### config.mk
export PLATFORM = asap7
export DESIGN_NAME = vga_color_manager_flat
export DESIGN_NICKNAME = d
export VERILOG_FILES = /design/src/rtl/color_manager_pkg.sv /design/src/rtl/vga_color_manager_if.sv /design/src/rtl/vga_position_tracker.sv /design/src/rtl/vga_color_manager.sv /design/src/flat_wrapper.sv
export SDC_FILE = /design/constraint.sdc
export NUM_CORES = 1
export LEC_CHECK = 0
export ABC_AREA = 1
export BUFFER_PORTS_ARGS = -buffer_cell BUFx4_ASAP7_75t_R
export CAP_MARGIN = 30
export CORE_UTILIZATION = 35
export CORNER = TC
export CTS_BUF_LIST = BUFx8_ASAP7_75t_R
export DETAILED_ROUTE_END_ITERATION = 8
export PLACE_DENSITY = 0.5
export SETUP_SLACK_MARGIN = 15.0
export SLEW_MARGIN = 10
export SYNTH_ARGS = -nofsm -noshare
export SYNTH_HDL_FRONTEND = slang
export SYNTH_SLANG_ARGS = --single-unit
### constraint.sdc
# times in ps, capacitances in fF
create_clock -name Clk -period 350 [get_ports Clk]
set_clock_uncertainty 15 [all_clocks]
set_input_delay 70 -clock Clk [delete_from_list [all_inputs] [get_ports Clk]]
set_output_delay 70 -clock Clk [all_outputs]
set_load 2 [all_outputs]
### src/rtl/color_manager_pkg.sv
// Shared widths, FSM state codes, quadrant codes and command/notification tags for the VGA color manager.
package color_manager_pkg;

  localparam int UART_DATA_WIDTH           = 8;
  localparam int C_ADDR_WIDTH              = 2;
  localparam int C_DATA_WIDTH              = 8;
  localparam int CONFIG_STATUS_WIDTH       = 2;
  localparam int CONFIG_NOTIFICATION_WIDTH = 4;
  localparam int CONFIG_ERROR_WIDTH        = 2;
  localparam int VGA_NOTIFICATION_WIDTH    = 4;
  localparam int DATA_WIDTH                = 8;
  localparam int H_CNT_WIDTH               = 12;
  localparam int V_CNT_WIDTH               = 11;

  localparam logic [1:0] ST_IDLE      = 2'd0;
  localparam logic [1:0] ST_WAIT_DATA = 2'd1;
  localparam logic [1:0] ST_WRITE     = 2'd2;

  localparam logic [1:0] Q_LU = 2'b00;
  localparam logic [1:0] Q_RU = 2'b01;
  localparam logic [1:0] Q_LD = 2'b10;
  localparam logic [1:0] Q_RD = 2'b11;

  localparam logic [3:0] HEADER_TAG     = 4'b1010;
  localparam logic [1:0] NOTIF_TAG      = 2'b01;
  localparam logic [1:0] ERR_BAD_HEADER = 2'b01;
  localparam logic [1:0] ERR_BUSY       = 2'b10;

  function automatic logic is_header(input logic [UART_DATA_WIDTH-1:0] b);
    return (b[7:6] == 2'b00) && (b[3:0] == HEADER_TAG);
  endfunction

endpackage

### src/rtl/vga_color_manager_if.sv
// Config-memory write bus: the color manager is master, the config memory is slave.
interface vga_color_manager_if;
  import color_manager_pkg::*;

  logic [C_ADDR_WIDTH-1:0] C_Addr;
  logic [C_DATA_WIDTH-1:0] C_Data;
  logic                    C_Valid;
  logic                    C_Rdy;

  modport master (output C_Addr, output C_Data, output C_Valid, input C_Rdy);
  modport slave  (input C_Addr, input C_Data, input C_Valid, output C_Rdy);
endinterface

### src/rtl/vga_position_tracker.sv
// Tracks screen position from HSync/VSync rising edges; flags right/bottom halves.
// With CM_DEBUG_PATTERN_EN defined it also exports the h^v test-pattern byte.
module vga_position_tracker
  import color_manager_pkg::*;
#(
  parameter int H_HALF = 320,
  parameter int V_HALF = 240
) (
  input  logic Clk,
  input  logic Rst,
  input  logic HSync,
  input  logic VSync,
  output logic right,
  output logic bottom
`ifdef CM_DEBUG_PATTERN_EN
  ,
  output logic [DATA_WIDTH-1:0] pattern
`endif
);

  logic                   hs_d, vs_d;
  logic                   h_rise, v_rise;
  logic [H_CNT_WIDTH-1:0] h_cnt;
  logic [V_CNT_WIDTH-1:0] v_cnt;

  assign h_rise = HSync & ~hs_d;
  assign v_rise = VSync & ~vs_d;

  // Both counters saturate so a missing sync never wraps back into the top-left quadrant.
  always_ff @(posedge Clk or negedge Rst) begin
    if (!Rst) begin
      hs_d  <= 1'b0;
      vs_d  <= 1'b0;
      h_cnt <= '0;
      v_cnt <= '0;
    end else begin
      hs_d <= HSync;
      vs_d <= VSync;
      if (h_rise)
        h_cnt <= '0;
      else if (h_cnt != '1)
        h_cnt <= h_cnt + 1'b1;
      if (v_rise)
        v_cnt <= '0;
      else if (h_rise && (v_cnt != '1))
        v_cnt <= v_cnt + 1'b1;
    end
  end

  assign right  = (h_cnt >= H_CNT_WIDTH'(H_HALF));
  assign bottom = (v_cnt >= V_CNT_WIDTH'(V_HALF));

`ifdef CM_DEBUG_PATTERN_EN
  assign pattern = h_cnt[7:0] ^ v_cnt[7:0];
`endif

endmodule

### src/rtl/vga_color_manager.sv
// Decodes UART color commands into config-memory writes and drives the split-screen pixel color.
// Optional feature macro: CM_DEBUG_PATTERN_EN (VGA_Debugg selects an h^v test pattern).
module vga_color_manager
  import color_manager_pkg::*;
#(
  parameter int H_HALF = 320,
  parameter int V_HALF = 240
) (
  input  logic                                 Clk,
  input  logic                                 Rst,
  input  logic                                 Empty,
  input  logic [UART_DATA_WIDTH-1:0]           RXD_Data,
  vga_color_manager_if.master                  cfg,
  input  logic                                 Vertical_Split,
  input  logic                                 Horizontal_Split,
  input  logic                                 VGA_Debugg,
  input  logic                                 HSync,
  input  logic                                 VSync,
  output logic [DATA_WIDTH-1:0]                Data_VGA,
  output logic [CONFIG_STATUS_WIDTH-1:0]       Config_Status,
  output logic [CONFIG_NOTIFICATION_WIDTH-1:0] Config_Notification,
  output logic                                 Config_Notification_Valid,
  output logic [CONFIG_ERROR_WIDTH-1:0]        Config_Error,
  output logic                                 Error_Valid,
  output logic [VGA_NOTIFICATION_WIDTH-1:0]    VGA_Notification,
  output logic                                 VGA_Notification_Valid
);

  logic [1:0]              state;
  logic [C_ADDR_WIDTH-1:0] quad;
  logic [C_DATA_WIDTH-1:0] data;
  logic [C_DATA_WIDTH-1:0] color [4];
  logic                    byte_vld;
  logic                    right, bottom;
  logic [1:0]              sel;
  logic [3:0]              vga_mode;
  logic                    primed;
`ifdef CM_DEBUG_PATTERN_EN
  logic [DATA_WIDTH-1:0]   pattern;
`endif

  vga_position_tracker #(.H_HALF(H_HALF), .V_HALF(V_HALF)) u_pos (
    .Clk    (Clk),
    .Rst    (Rst),
    .HSync  (HSync),
    .VSync  (VSync),
    .right  (right),
    .bottom (bottom)
`ifdef CM_DEBUG_PATTERN_EN
    ,
    .pattern(pattern)
`endif
  );

  assign byte_vld      = ~Empty;
  assign cfg.C_Valid   = (state == ST_WRITE);
  assign cfg.C_Addr    = quad;
  assign cfg.C_Data    = data;
  assign Config_Status = state;

  // Command FSM; a byte arriving while a write is pending is dropped and flagged.
  always_ff @(posedge Clk or negedge Rst) begin
    if (!Rst) begin
      state                     <= ST_IDLE;
      quad                      <= '0;
      data                      <= '0;
      for (int i = 0; i < 4; i++) color[i] <= '0;
      Config_Notification       <= '0;
      Config_Notification_Valid <= 1'b0;
      Config_Error              <= '0;
      Error_Valid               <= 1'b0;
    end else begin
      Config_Notification_Valid <= 1'b0;
      Error_Valid               <= 1'b0;
      case (state)
        ST_IDLE: begin
          if (byte_vld) begin
            if (is_header(RXD_Data)) begin
              quad  <= RXD_Data[5:4];
              state <= ST_WAIT_DATA;
            end else begin
              Config_Error <= ERR_BAD_HEADER;
              Error_Valid  <= 1'b1;
            end
          end
        end
        ST_WAIT_DATA: begin
          if (byte_vld) begin
            data  <= RXD_Data;
            state <= ST_WRITE;
          end
        end
        ST_WRITE: begin
          if (byte_vld) begin
            Config_Error <= ERR_BUSY;
            Error_Valid  <= 1'b1;
          end
          if (cfg.C_Rdy) begin
            color[quad]               <= data;
            Config_Notification       <= {NOTIF_TAG, quad};
            Config_Notification_Valid <= 1'b1;
            state                     <= ST_IDLE;
          end
        end
        default: state <= ST_IDLE;
      endcase
    end
  end

  always_comb begin
    sel = Q_LU;
    case ({Vertical_Split, Horizontal_Split})
      2'b10:   sel = right  ? Q_RU : Q_LU;
      2'b01:   sel = bottom ? Q_LD : Q_LU;
      2'b11:   sel = {bottom, right};
      default: sel = Q_LU;
    endcase
  end

  assign vga_mode = {1'b0, VGA_Debugg, Vertical_Split, Horizontal_Split};

  // The first cycle after reset only captures the mode so no spurious notification fires.
  always_ff @(posedge Clk or negedge Rst) begin
    if (!Rst) begin
      Data_VGA               <= '0;
      VGA_Notification       <= '0;
      VGA_Notification_Valid <= 1'b0;
      primed                 <= 1'b0;
    end else begin
`ifdef CM_DEBUG_PATTERN_EN
      if (VGA_Debugg)
        Data_VGA <= pattern;
      else
        Data_VGA <= color[sel];
`else
      Data_VGA <= color[sel];
`endif
      VGA_Notification_Valid <= 1'b0;
      primed                 <= 1'b1;
      if (!primed) begin
        VGA_Notification <= vga_mode;
      end else if (vga_mode != VGA_Notification) begin
        VGA_Notification       <= vga_mode;
        VGA_Notification_Valid <= 1'b1;
      end
    end
  end

endmodule

### src/flat_wrapper.sv
// flat-port wrapper written by rule: the top's interface ports become plain ports
module vga_color_manager_flat import color_manager_pkg::*;
#(
  parameter int H_HALF = 320,
  parameter int V_HALF = 240
)
  (Clk, Rst, Empty, RXD_Data, Vertical_Split, Horizontal_Split, VGA_Debugg, HSync, VSync, Data_VGA, Config_Status, Config_Notification, Config_Notification_Valid, Config_Error, Error_Valid, VGA_Notification, VGA_Notification_Valid, cfg_C_Addr, cfg_C_Data, cfg_C_Valid, cfg_C_Rdy);
  vga_color_manager_if cfg_i ();
  input  logic Clk;
  input  logic Rst;
  input  logic Empty;
  input  logic [UART_DATA_WIDTH-1:0] RXD_Data;
  input  logic Vertical_Split;
  input  logic Horizontal_Split;
  input  logic VGA_Debugg;
  input  logic HSync;
  input  logic VSync;
  output logic [DATA_WIDTH-1:0] Data_VGA;
  output logic [CONFIG_STATUS_WIDTH-1:0] Config_Status;
  output logic [CONFIG_NOTIFICATION_WIDTH-1:0] Config_Notification;
  output logic Config_Notification_Valid;
  output logic [CONFIG_ERROR_WIDTH-1:0] Config_Error;
  output logic Error_Valid;
  output logic [VGA_NOTIFICATION_WIDTH-1:0] VGA_Notification;
  output logic VGA_Notification_Valid;
  output wire logic [$bits(cfg_i.C_Addr)-1:0] cfg_C_Addr;
  output wire logic [$bits(cfg_i.C_Data)-1:0] cfg_C_Data;
  output wire logic [$bits(cfg_i.C_Valid)-1:0] cfg_C_Valid;
  input wire logic [$bits(cfg_i.C_Rdy)-1:0] cfg_C_Rdy;
  assign cfg_C_Addr = cfg_i.C_Addr;
  assign cfg_C_Data = cfg_i.C_Data;
  assign cfg_C_Valid = cfg_i.C_Valid;
  assign cfg_i.C_Rdy = cfg_C_Rdy;
  vga_color_manager #(.H_HALF(H_HALF), .V_HALF(V_HALF)) u_core (.Clk(Clk), .Rst(Rst), .Empty(Empty), .RXD_Data(RXD_Data), .cfg(cfg_i), .Vertical_Split(Vertical_Split), .Horizontal_Split(Horizontal_Split), .VGA_Debugg(VGA_Debugg), .HSync(HSync), .VSync(VSync), .Data_VGA(Data_VGA), .Config_Status(Config_Status), .Config_Notification(Config_Notification), .Config_Notification_Valid(Config_Notification_Valid), .Config_Error(Config_Error), .Error_Valid(Error_Valid), .VGA_Notification(VGA_Notification), .VGA_Notification_Valid(VGA_Notification_Valid));
endmodule
======== After elaboration in Yosys (flattened, before gate mapping) ========
Cells that the tools add are included.
storage, ports and cells
  flip-flop bits (word level) ............. 90
  latch bits .............................. 0
  bits in writable memories ............... 0
  bits in read-only memories .............. 0
  input bits .............................. 17
  output and inout bits ................... 34
  logic and storage cells ................. 93
  memories ................................ 0
operators by class
  add/sub/neg operators ................... 2
  $mul .................................... 0
  div/mod/pow operators ................... 0
  magnitude comparators ................... 5
  eq/ne operators ......................... 16
  shift-type cells ........................ 0
  multiplexer cells ....................... 31
  bitwise logic cells ..................... 7
  reduce and logical (&&, ||, !) cells .... 13
operators with widths
  kind                                                  number
  bitwise mux 32 bit                                    1
  two-way mux 12 bit                                    2
  two-way mux 8 bit                                     3
  two-way mux 11 bit                                    2
  binary-select mux 8 bit (select 2 bit)                1
  demux 8 bit (select 2 bit)                            1
  two-way mux 2 bit                                     7
  adder 12 x 1 -> 12 bit, second input constant         1
  >= comparator 12 x 9 -> 1 bit, second input constant  1
  inequality test 12 bit, second input constant         1
  one-hot mux 2 bit (3 select lines)                    2
  adder 11 x 1 -> 11 bit, second input constant         1
  >= comparator 11 x 8 -> 1 bit, second input constant  1
  inequality test 11 bit, second input constant         1
  inequality test 2 bit, second input constant          5
  two-way mux 1 bit                                     8
  two-way mux 4 bit                                     2
  AND reduction 4 bit                                   2
  == test 2 bit, second input constant                  3
  >= comparator 3 bit, second input constant            2
  NOT 2 -> 3 bit                                        2
  nonzero test 2 bit                                    3
  == test 2 x 1 -> 1 bit, second input constant         2
  == test 4 bit, second input constant                  1
  other kinds (11)                                      19

======== Logic depth before layout (Yosys ltp) ========
Gate-level depths: netlist of the first run.
  depth in word-level cells ............... 7
  mapped depth ............................ 8
  mapped depth without buffers ............ 8

======== Cells and area by module ========
Synthesis of the first run repeated with hierarchy kept, for this count alone.
second synthesis, totals
  cells, all modules ...................... 470
  area, all modules ....................... 70.975 sq um
by module, submodules not included
  module                times used  cells an instance  area an instance (sq um)
  vga_color_manager     1           309                47.195
  vga_position_tracker  1           161                23.780

======== Worst setup path before layout of the first run ========
OpenSTA, ideal clock, no wires.
  path type ............................... reg-to-reg
  start point ............................. register u_core.u_pos.v_cnt[0]
  end point ............................... register u_core.u_pos.v_cnt[1]
  arrival ................................. 235.6 ps
  slack ................................... 71.9 ps
  stages on the path, launching flop included .. 7
  buffers on the path ..................... 0
  cell sequence ........................... DFFASRHQNx1 NOR2x1 NAND2x1 NOR3x1 AOI21x1 NAND2x1 AOI21x1
between the ends
  longest elaborated chain between the ends .. 3
  elaborated cells on any way between the ends .. 6
ends and longest elaborated chain
  element                                                           RTL line                                                RTL
  start, declared                                                   vga_position_tracker.sv:24                              logic [V_CNT_WIDTH-1:0] v_cnt;
  start signal, assigned                                            vga_position_tracker.sv:46                              v_cnt <= v_cnt + 1'b1;
  adder 11 x 1 -> 11 bit or inequality test 11 bit (tied branches)  vga_position_tracker.sv:46, vga_position_tracker.sv:45
  two-way mux 11 bit or logical AND 1 bit (tied branches)           vga_position_tracker.sv:45                              else if (h_rise && (v_cnt != '1))
  two-way mux 11 bit or nonzero test 2 bit (tied branches)          n/a
Parallel ways exist; a longest one is shown, timed or not. The select of a mux whose other input is x is not followed.
A chain may end at the register's enable or synchronous reset.

======== Final worst setup path of the first run ========
  start point ............................. register u_core.u_pos.v_cnt[0]
  end point ............................... register u_core.u_pos.v_cnt[0]
Same word-level chain as after synthesis.

==> flow_summary.json, run 1 <==
{
  "crit_type": "reg2reg",
  "period_minus_slack_ps": 319,
  "cts_tree": "built",
  "grt_pass1_vias": 4003,
  "core_area_um2": 191,
  "vias_per_cell": 5.89,
  "clockBufferDepth": 2,
  "drt-initial-drc-count": 126,
  "critical_path.startpoint": "u_core.u_pos.v_cnt[0]$_DFFE_PN0P_",
  "slew_headroom": 0.640,
  "tightest_slew_ps": 115,
  "power.total_w": 0.000718,
  "worstRegToRegCells": 7,
  "core.rowCount": 51,
  "power-per-cell-area_mw_per_mm2": 9010,
  "hold_buffers": 0,
  "layout.cells.non_filler": 702,
  "dp_slack_ps": 27.8,
  "post-route-period-util": 0.911,
  "worst_ep_required_time_ps": 374,
  "nets": 613,
  "grt.total_usage": 0.0632,
  "detail-route-antenna-nets": 0,
  "setup_ws_ps": 31.0,
  "die_w_um": 15.9,
  "clk_latency_ps": 55,
  "multi_input_area_um2": 27.9,
  "syn-cell-area_um2": 67.8,
  "m2Wirelength_um": 548,
  "hold_violations": 0,
  "clk_pin_slew_ps": 19,
  "critPathMaxFanout": 11,
  "via_count": 4138,
  "synth_top_area_frac": 0.498,
  "synth.area.top_cells": "DFFASRHQNx1, NOR2x1, OAI21x1",
  "antennaDiodeCount": 0,
  "cts_made_buffers": 9,
  "syn_avg_cell_area_um2": 0.147,
  "min_from": "VGA_Debugg",
  "r2r-end": "u_core.u_pos.v_cnt[0]$_DFFE_PN0P_",
  "yosys_warnings": 1,
  "tns_ps": 0,
  "cts_sinks": 89,
  "max_freq_ghz": 3.13,
  "post-cts-setup-buffers": 0,
  "grt_first_pass_wirelength_um": 2030,
  "cts_resized": 0,
  "nFillCells": 1010,
  "start_util": 0.355,
  "gp_congestion": 0.532,
  "arrival_ps": 343,
  "critPathMaxStageDelay_ps": 73,
  "r2r_start": "u_core.u_pos.v_cnt[0]$_DFFE_PN0P_",
  "drc": 0,
  "hpwl_um": 827,
  "areaGrowthSynthToFinish_pct": 17.4,
  "wire_per_inst_um": 1.76,
  "htree_num_levels": 3,
  "r2r_slack_ps": 31,
  "die_h_um": 15.9,
  "dieArea_um2": 253,
  "crit_end": "u_core.u_pos.v_cnt[0]$_DFFE_PN0P_",
  "io-pin-count": 51,
  "p_leak_nw": 57.6,
  "yosysTopAreaCell": "DFFASRHQNx1",
  "path_cells": "NOR2x1 -> NAND2x1 -> NOR2x1 -> NAND2x1 -> OAI21x1 -> AND2x2 -> NOR2x1",
  "path_common_cell": "NOR2x1",
  "cpMaxStageDelayCell": "DFFASRHQNx1",
  "clockRootBuffer": "BUFx8",
  "setup_viol": 0,
  "rsz0062_at_grt": "false",
  "start_kind": "register",
  "seqCellArea_um2": 33.7,
  "worstHoldPathType": "in2reg",
  "io_buffer_count": 48,
  "wl_um": 1230,
  "m3WireLength_um": 567,
  "outcome": "complete, no violations",
  "dr.pass1.iters": 3,
  "peakVddDrop_mv": 2.28,
  "synth_cell_types": 30,
  "wl_m4_um": 86,
  "grt_max_degree": 60,
  "overflow": 0,
  "post-place-cells": 687,
  "cap_violations": 0,
  "synth-seq-area-share": 0.498,
  "drv_slew": 0,
  "drive_gt1_frac": 0.185,
  "syn-instance-count": 461,
  "synth.ff_latch_count": 89,
  "end_kind": "register"
}
==> worst min path at each step <==
stage                                              end  slack (ps)  cells after the start
2_1_floorplan       u_core.Config_Error[0]$_DFFE_PN0P_          34                      0
3_3_place_gp   u_core.VGA_Notification_Valid$_DFF_PN0_          35                      1
3_5_place_dp   u_core.VGA_Notification_Valid$_DFF_PN0_          36                      1
4_1_cts         u_core.VGA_Notification[2]$_DFFE_PN0P_           6                      1
5_1_grt                    u_core.u_pos.vs_d$_DFF_PN0_           5                      1
6_report        u_core.VGA_Notification[2]$_DFFE_PN0P_           8                      1
==> registers in the layout, indices dropped and copies added, names as in the netlist, 2 cells and up <==
name                        count
u_core.Config_Error             2
u_core.cfg.C_Data               8
u_core.cfg.C_Addr               2
u_core.Config_Status            2
u_core.VGA_Notification         3
u_core.color                   32
u_core.Data_VGA                 8
u_core.u_pos.h_cnt             12
u_core.u_pos.v_cnt             11
u_core.Config_Notification      3
==> routing by layer <==
| layer | vias up | global-route usage | share of wire |
|---|---|---|---|
| M1 | 1616 | - | - |
| M2 | 2371 | 0.152 | 0.44 |
| M3 | 125 | 0.119 | 0.46 |
| M4 | 26 | 0.0215 | 0.070 |
| M5 | 0 | 0.0192 | 0.024 |
| M6 | 0 | 0 | 0 |
| M7 | - | 0 | 0 |
==> cells by family (layout without fill, tap and decap cells) <==
family,count (synthesis),in the layout,synth area share
XOR/XNOR,11,11,0.0260
AO/OA/AOI/OAI,118,118,0.183
flip-flops,89,89,0.498
AND/OR/NAND/NOR,152,152,0.201
buffers and inverters,89,138,0.0903
other,2,92,0.00129
==> cell type report <==
class	instances	share of cell area
inverter	64	0.0368
multi-input combinational	281	0.350
timing repair buffer	59	0.0751
tap	102	0.0373
sequential	89	0.424
clock buffer	10	0.0220
clock inverter	5	0.00476
tie	92	0.0505
==> critical path: cells and delay by family, from the launching register on <==
family / cells / cell delay [ps]
AND/OR/NAND/NOR: 6 / 169
flip-flops: 1 / 73
AO/OA/AOI/OAI: 1 / 43
==> synth_stat cells <==
master	count
BUFx4f	1
AOI21x1	26
INVx2	1
OR2x2	1
AOI211x1	1
AND3x1	13
AND4x1	2
OAI21x1	38
NAND3x2	1
OR3x1	7
AND2x2	8
INVx3	1
AO21x1	42
XNOR2x2	3
AO21x2	8
XOR2x2	8
NAND2x1	40
NOR3x1	1
NOR2x1	78
NAND2x2	1
OA21x2	3
TIEHIx1	1
DFFASRHQNx1	89
BUFx3	4
TIELOx1	1
BUFx2	9
BUFx12f	4
INVx4	2
INVx1	60
BUFx6f	7
==> cells in the final DEF (no fill, tap or decap), types with 2 or more instances in the layout <==
| master | instances |
|---|---|
| AND2x2 | 8 |
| AND3x1 | 13 |
| AND4x1 | 2 |
| AO21x1 | 42 |
| AO21x2 | 8 |
| AOI21x1 | 26 |
| BUFx3 | 10 |
| BUFx4 | 48 |
| BUFx8 | 10 |
| DFFASRHQNx1 | 89 |
| INVx1 | 60 |
| INVx2 | 2 |
| INVx3 | 4 |
| INVx4 | 2 |
| NAND2x1 | 40 |
| NOR2x1 | 78 |
| OA21x2 | 3 |
| OAI21x1 | 38 |
| OR3x1 | 7 |
| TIEHIx1 | 90 |
| TIELOx1 | 2 |
| XNOR2x2 | 3 |
| XOR2x2 | 8 |
==> power by group <==
group | switching [W] | total, W | leakage (nW) | internal (W)
Clock | 0.000107 | 0.000210 | 2.80 | 0.000103
Sequential | 0.0000275 | 0.000324 | 15.8 | 0.000296
Combinational | 0.0000940 | 0.000184 | 39.0 | 0.0000901
Total | 0.000229 | 0.000718 | 57.6 | 0.000489
==> through the flow <==
step | hold slack (ps) | instance area, um2 | utilization
after floorplan | 33.8 | 71.7 | -
after detailed placement | 35.6 | 77.5 | 0.406
after CTS | 6.16 | 79.6 | 0.417
after global routing | 4.74 | 79.6 | 0.417
final | 7.87 | 79.6 | 0.417
after global placement | 34.6 | 77.5 | 0.406
Note: power is estimated with default switching activity, not from simulation.
==> inputs of run 2 (changes only) <==
Settings changed: CORE_UTILIZATION 35 to 45, PLACE_DENSITY 0.5 to 0.61.
==> flow_summary.json, run 2 (synthesis results as in run 1) <==
{
  "max_freq_ghz": 3.14,
  "drt-initial-drc-count": 110,
  "core.rowCount": 45,
  "rsz0062_at_grt": "false",
  "post-place-cells": 674,
  "grt.total_usage": 0.0722,
  "antennaDiodeCount": 0,
  "largest_register": "u_core.color",
  "core_area_um2": 148,
  "clockRootBuffer": "BUFx8",
  "r2r_start": "u_core.u_pos.v_cnt[0]$_DFFE_PN0P_",
  "layout.cells.non_filler": 690,
  "m2Wirelength_um": 476,
  "grt_max_degree": 90,
  "power.total_w": 0.000722,
  "slew_headroom": 0.287,
  "placed_area_um2": 77.0,
  "io_buffer_count": 48,
  "dr.pass1.iters": 3,
  "areaGrowthSynthToFinish_pct": 16.8,
  "cts_sinks": 89,
  "hold_path_depth": 1,
  "cts_made_buffers": 9,
  "grt_pass1_vias": 3929,
  "wl_um": 1120,
  "detail-route-antenna-nets": 0,
  "fin_hold_ws_ps": 7.38,
  "critPathMaxFanout": 8,
  "clockBufferDepth": 2,
  "outcome": "complete, no violations",
  "r2r_slack_ps": 31,
  "layout_commonest_cell": "TIEHIx1",
  "vias_per_cell": 6.00,
  "top_regs": "u_core.color x32, u_core.u_pos.h_cnt x12, u_core.u_pos.v_cnt x11",
  "drive_gt1_frac": 0.185,
  "wire_per_inst_um": 1.63,
  "dieArea_um2": 204,
  "worstRegToRegCells": 8,
  "r2r-end": "u_core.u_pos.v_cnt[6]$_DFFE_PN0P_",
  "end_kind": "register",
  "hold_buffers": 0,
  "cts_resized": 0,
  "hold_violations": 0,
  "peakVddDrop_mv": 2.68,
  "min_from": "VSync",
  "m3WireLength_um": 536,
  "grt_first_pass_wirelength_um": 1930,
  "htree_num_levels": 3,
  "cap_violations": 0,
  "nets": 612,
  "min_to": "u_core.u_pos.vs_d$_DFF_PN0_",
  "wl_m4_um": 82,
  "hpwl_um": 775,
  "p_leak_nw": 57.4,
  "die_h_um": 14.3,
  "nFillCells": 818,
  "path_cells": "NOR2x1 -> NAND2x1 -> NOR2x1 -> NAND2x1 -> OAI21x1 -> BUFx3 -> NAND2x1 -> AOI21x1",
  "critPathMaxStageDelay_ps": 76,
  "io-pin-count": 51,
  "arrival_ps": 339,
  "crit_type": "reg2reg",
  "cpMaxStageDelayCell": "DFFASRHQNx1",
  "power-per-cell-area_mw_per_mm2": 9120,
  "drc": 0,
  "via_count": 4141,
  "start_util": 0.457,
  "overflow": 0,
  "worstHoldPathType": "in2reg",
  "layout_common_cells": "TIEHIx1, DFFASRHQNx1, NOR2x1",
  "clk_pin_slew_ps": 18,
  "post-cts-setup-buffers": 0,
  "worst_ep_required_time_ps": 371,
  "clk_latency_ps": 55,
  "tns_ps": 0,
  "largest_reg_flops": 32,
  "path_common_cell": "NAND2x1",
  "die_w_um": 14.3,
  "post-route-period-util": 0.910,
  "drv_slew": 0,
  "finalInstanceArea_um2": 79.2,
  "setup_viol": 0,
  "cts_tree": "built",
  "gp_congestion": 0.534,
  "period_minus_slack_ps": 319,
  "tightest_slew_ps": 228,
  "start_kind": "register"
}
[run 2: changes by cell type in the layout (fill, tap and decap cells not counted)]
| cell | delta |
|---|---|
| INVx3 | -2 |
| BUFx8 | -1 |
| INVx4 | +3 |
| INVx6 | +2 |
| INVx2 | -1 |
| BUFx10 | -1 |
[run 2: worst max-delay path: cells and delay by family (launching register included)]
kind	cells	cell delay, ps
AND/OR/NAND/NOR	5	110
flip-flops	1	76
AO/OA/AOI/OAI	2	58
buffers and inverters	1	38
[run 2: layout make-up]
| type | count | area (um2) | share of cell area |
|---|---|---|---|
| Clock buffer | 9 | 1.57 | 0.0199 |
| Tap cell | 90 | 2.62 | 0.0331 |
| Inverter | 64 | 2.93 | 0.0370 |
| Clock inverter | 7 | 0.671 | 0.00847 |
| Sequential cell | 89 | 33.7 | 0.426 |
| Multi-Input combinational cell | 281 | 27.9 | 0.352 |
| Timing Repair Buffer | 58 | 5.77 | 0.0729 |
| Tie cell | 92 | 4.02 | 0.0508 |
[run 2: metal layers]
layer | GRT usage | up-vias | part of all wire
M1 | - | 1615 | -
M2 | 0.173 | 2319 | 0.42
M3 | 0.137 | 178 | 0.48
M4 | 0.0214 | 29 | 0.073
M5 | 0.0241 | 0 | 0.027
M6 | 0 | 0 | 0
M7 | 0 | - | 0
[run 2: worst max path at each step]
| stage | startpoint | endpoint | depth (start not counted) |
|---|---|---|---|
| finish | u_core.u_pos.v_cnt[0]$_DFFE_PN0P_ | u_core.u_pos.v_cnt[6]$_DFFE_PN0P_ | 8 |
| global route | u_core.u_pos.v_cnt[0]$_DFFE_PN0P_ | u_core.u_pos.v_cnt[3]$_DFFE_PN0P_ | 8 |
| CTS | u_core.u_pos.v_cnt[0]$_DFFE_PN0P_ | u_core.u_pos.v_cnt[6]$_DFFE_PN0P_ | 8 |
| detailed placement | u_core.u_pos.v_cnt[0]$_DFFE_PN0P_ | u_core.u_pos.v_cnt[3]$_DFFE_PN0P_ | 8 |
| global placement | u_core.u_pos.v_cnt[0]$_DFFE_PN0P_ | u_core.u_pos.v_cnt[3]$_DFFE_PN0P_ | 8 |
| floorplan | u_core.u_pos.v_cnt[0]$_DFFE_PN0P_ | u_core.u_pos.v_cnt[1]$_DFFE_PN0P_ | 6 |
[run 2: metrics by stage]
stage	utilization	worst slack [ps]
after floorplan	-	71.9
after global placement	0.519	38.2
after detailed placement	0.519	30.3
after CTS	0.534	32.7
after global routing	0.534	19.6
final	0.534	31.4
[run 2: power breakdown]
part | internal [W] | switching [W]
logic | 0.0000894 | 0.0000914
registers | 0.000296 | 0.0000285
clock network | 0.0000989 | 0.000118
total | 0.000484 | 0.000238
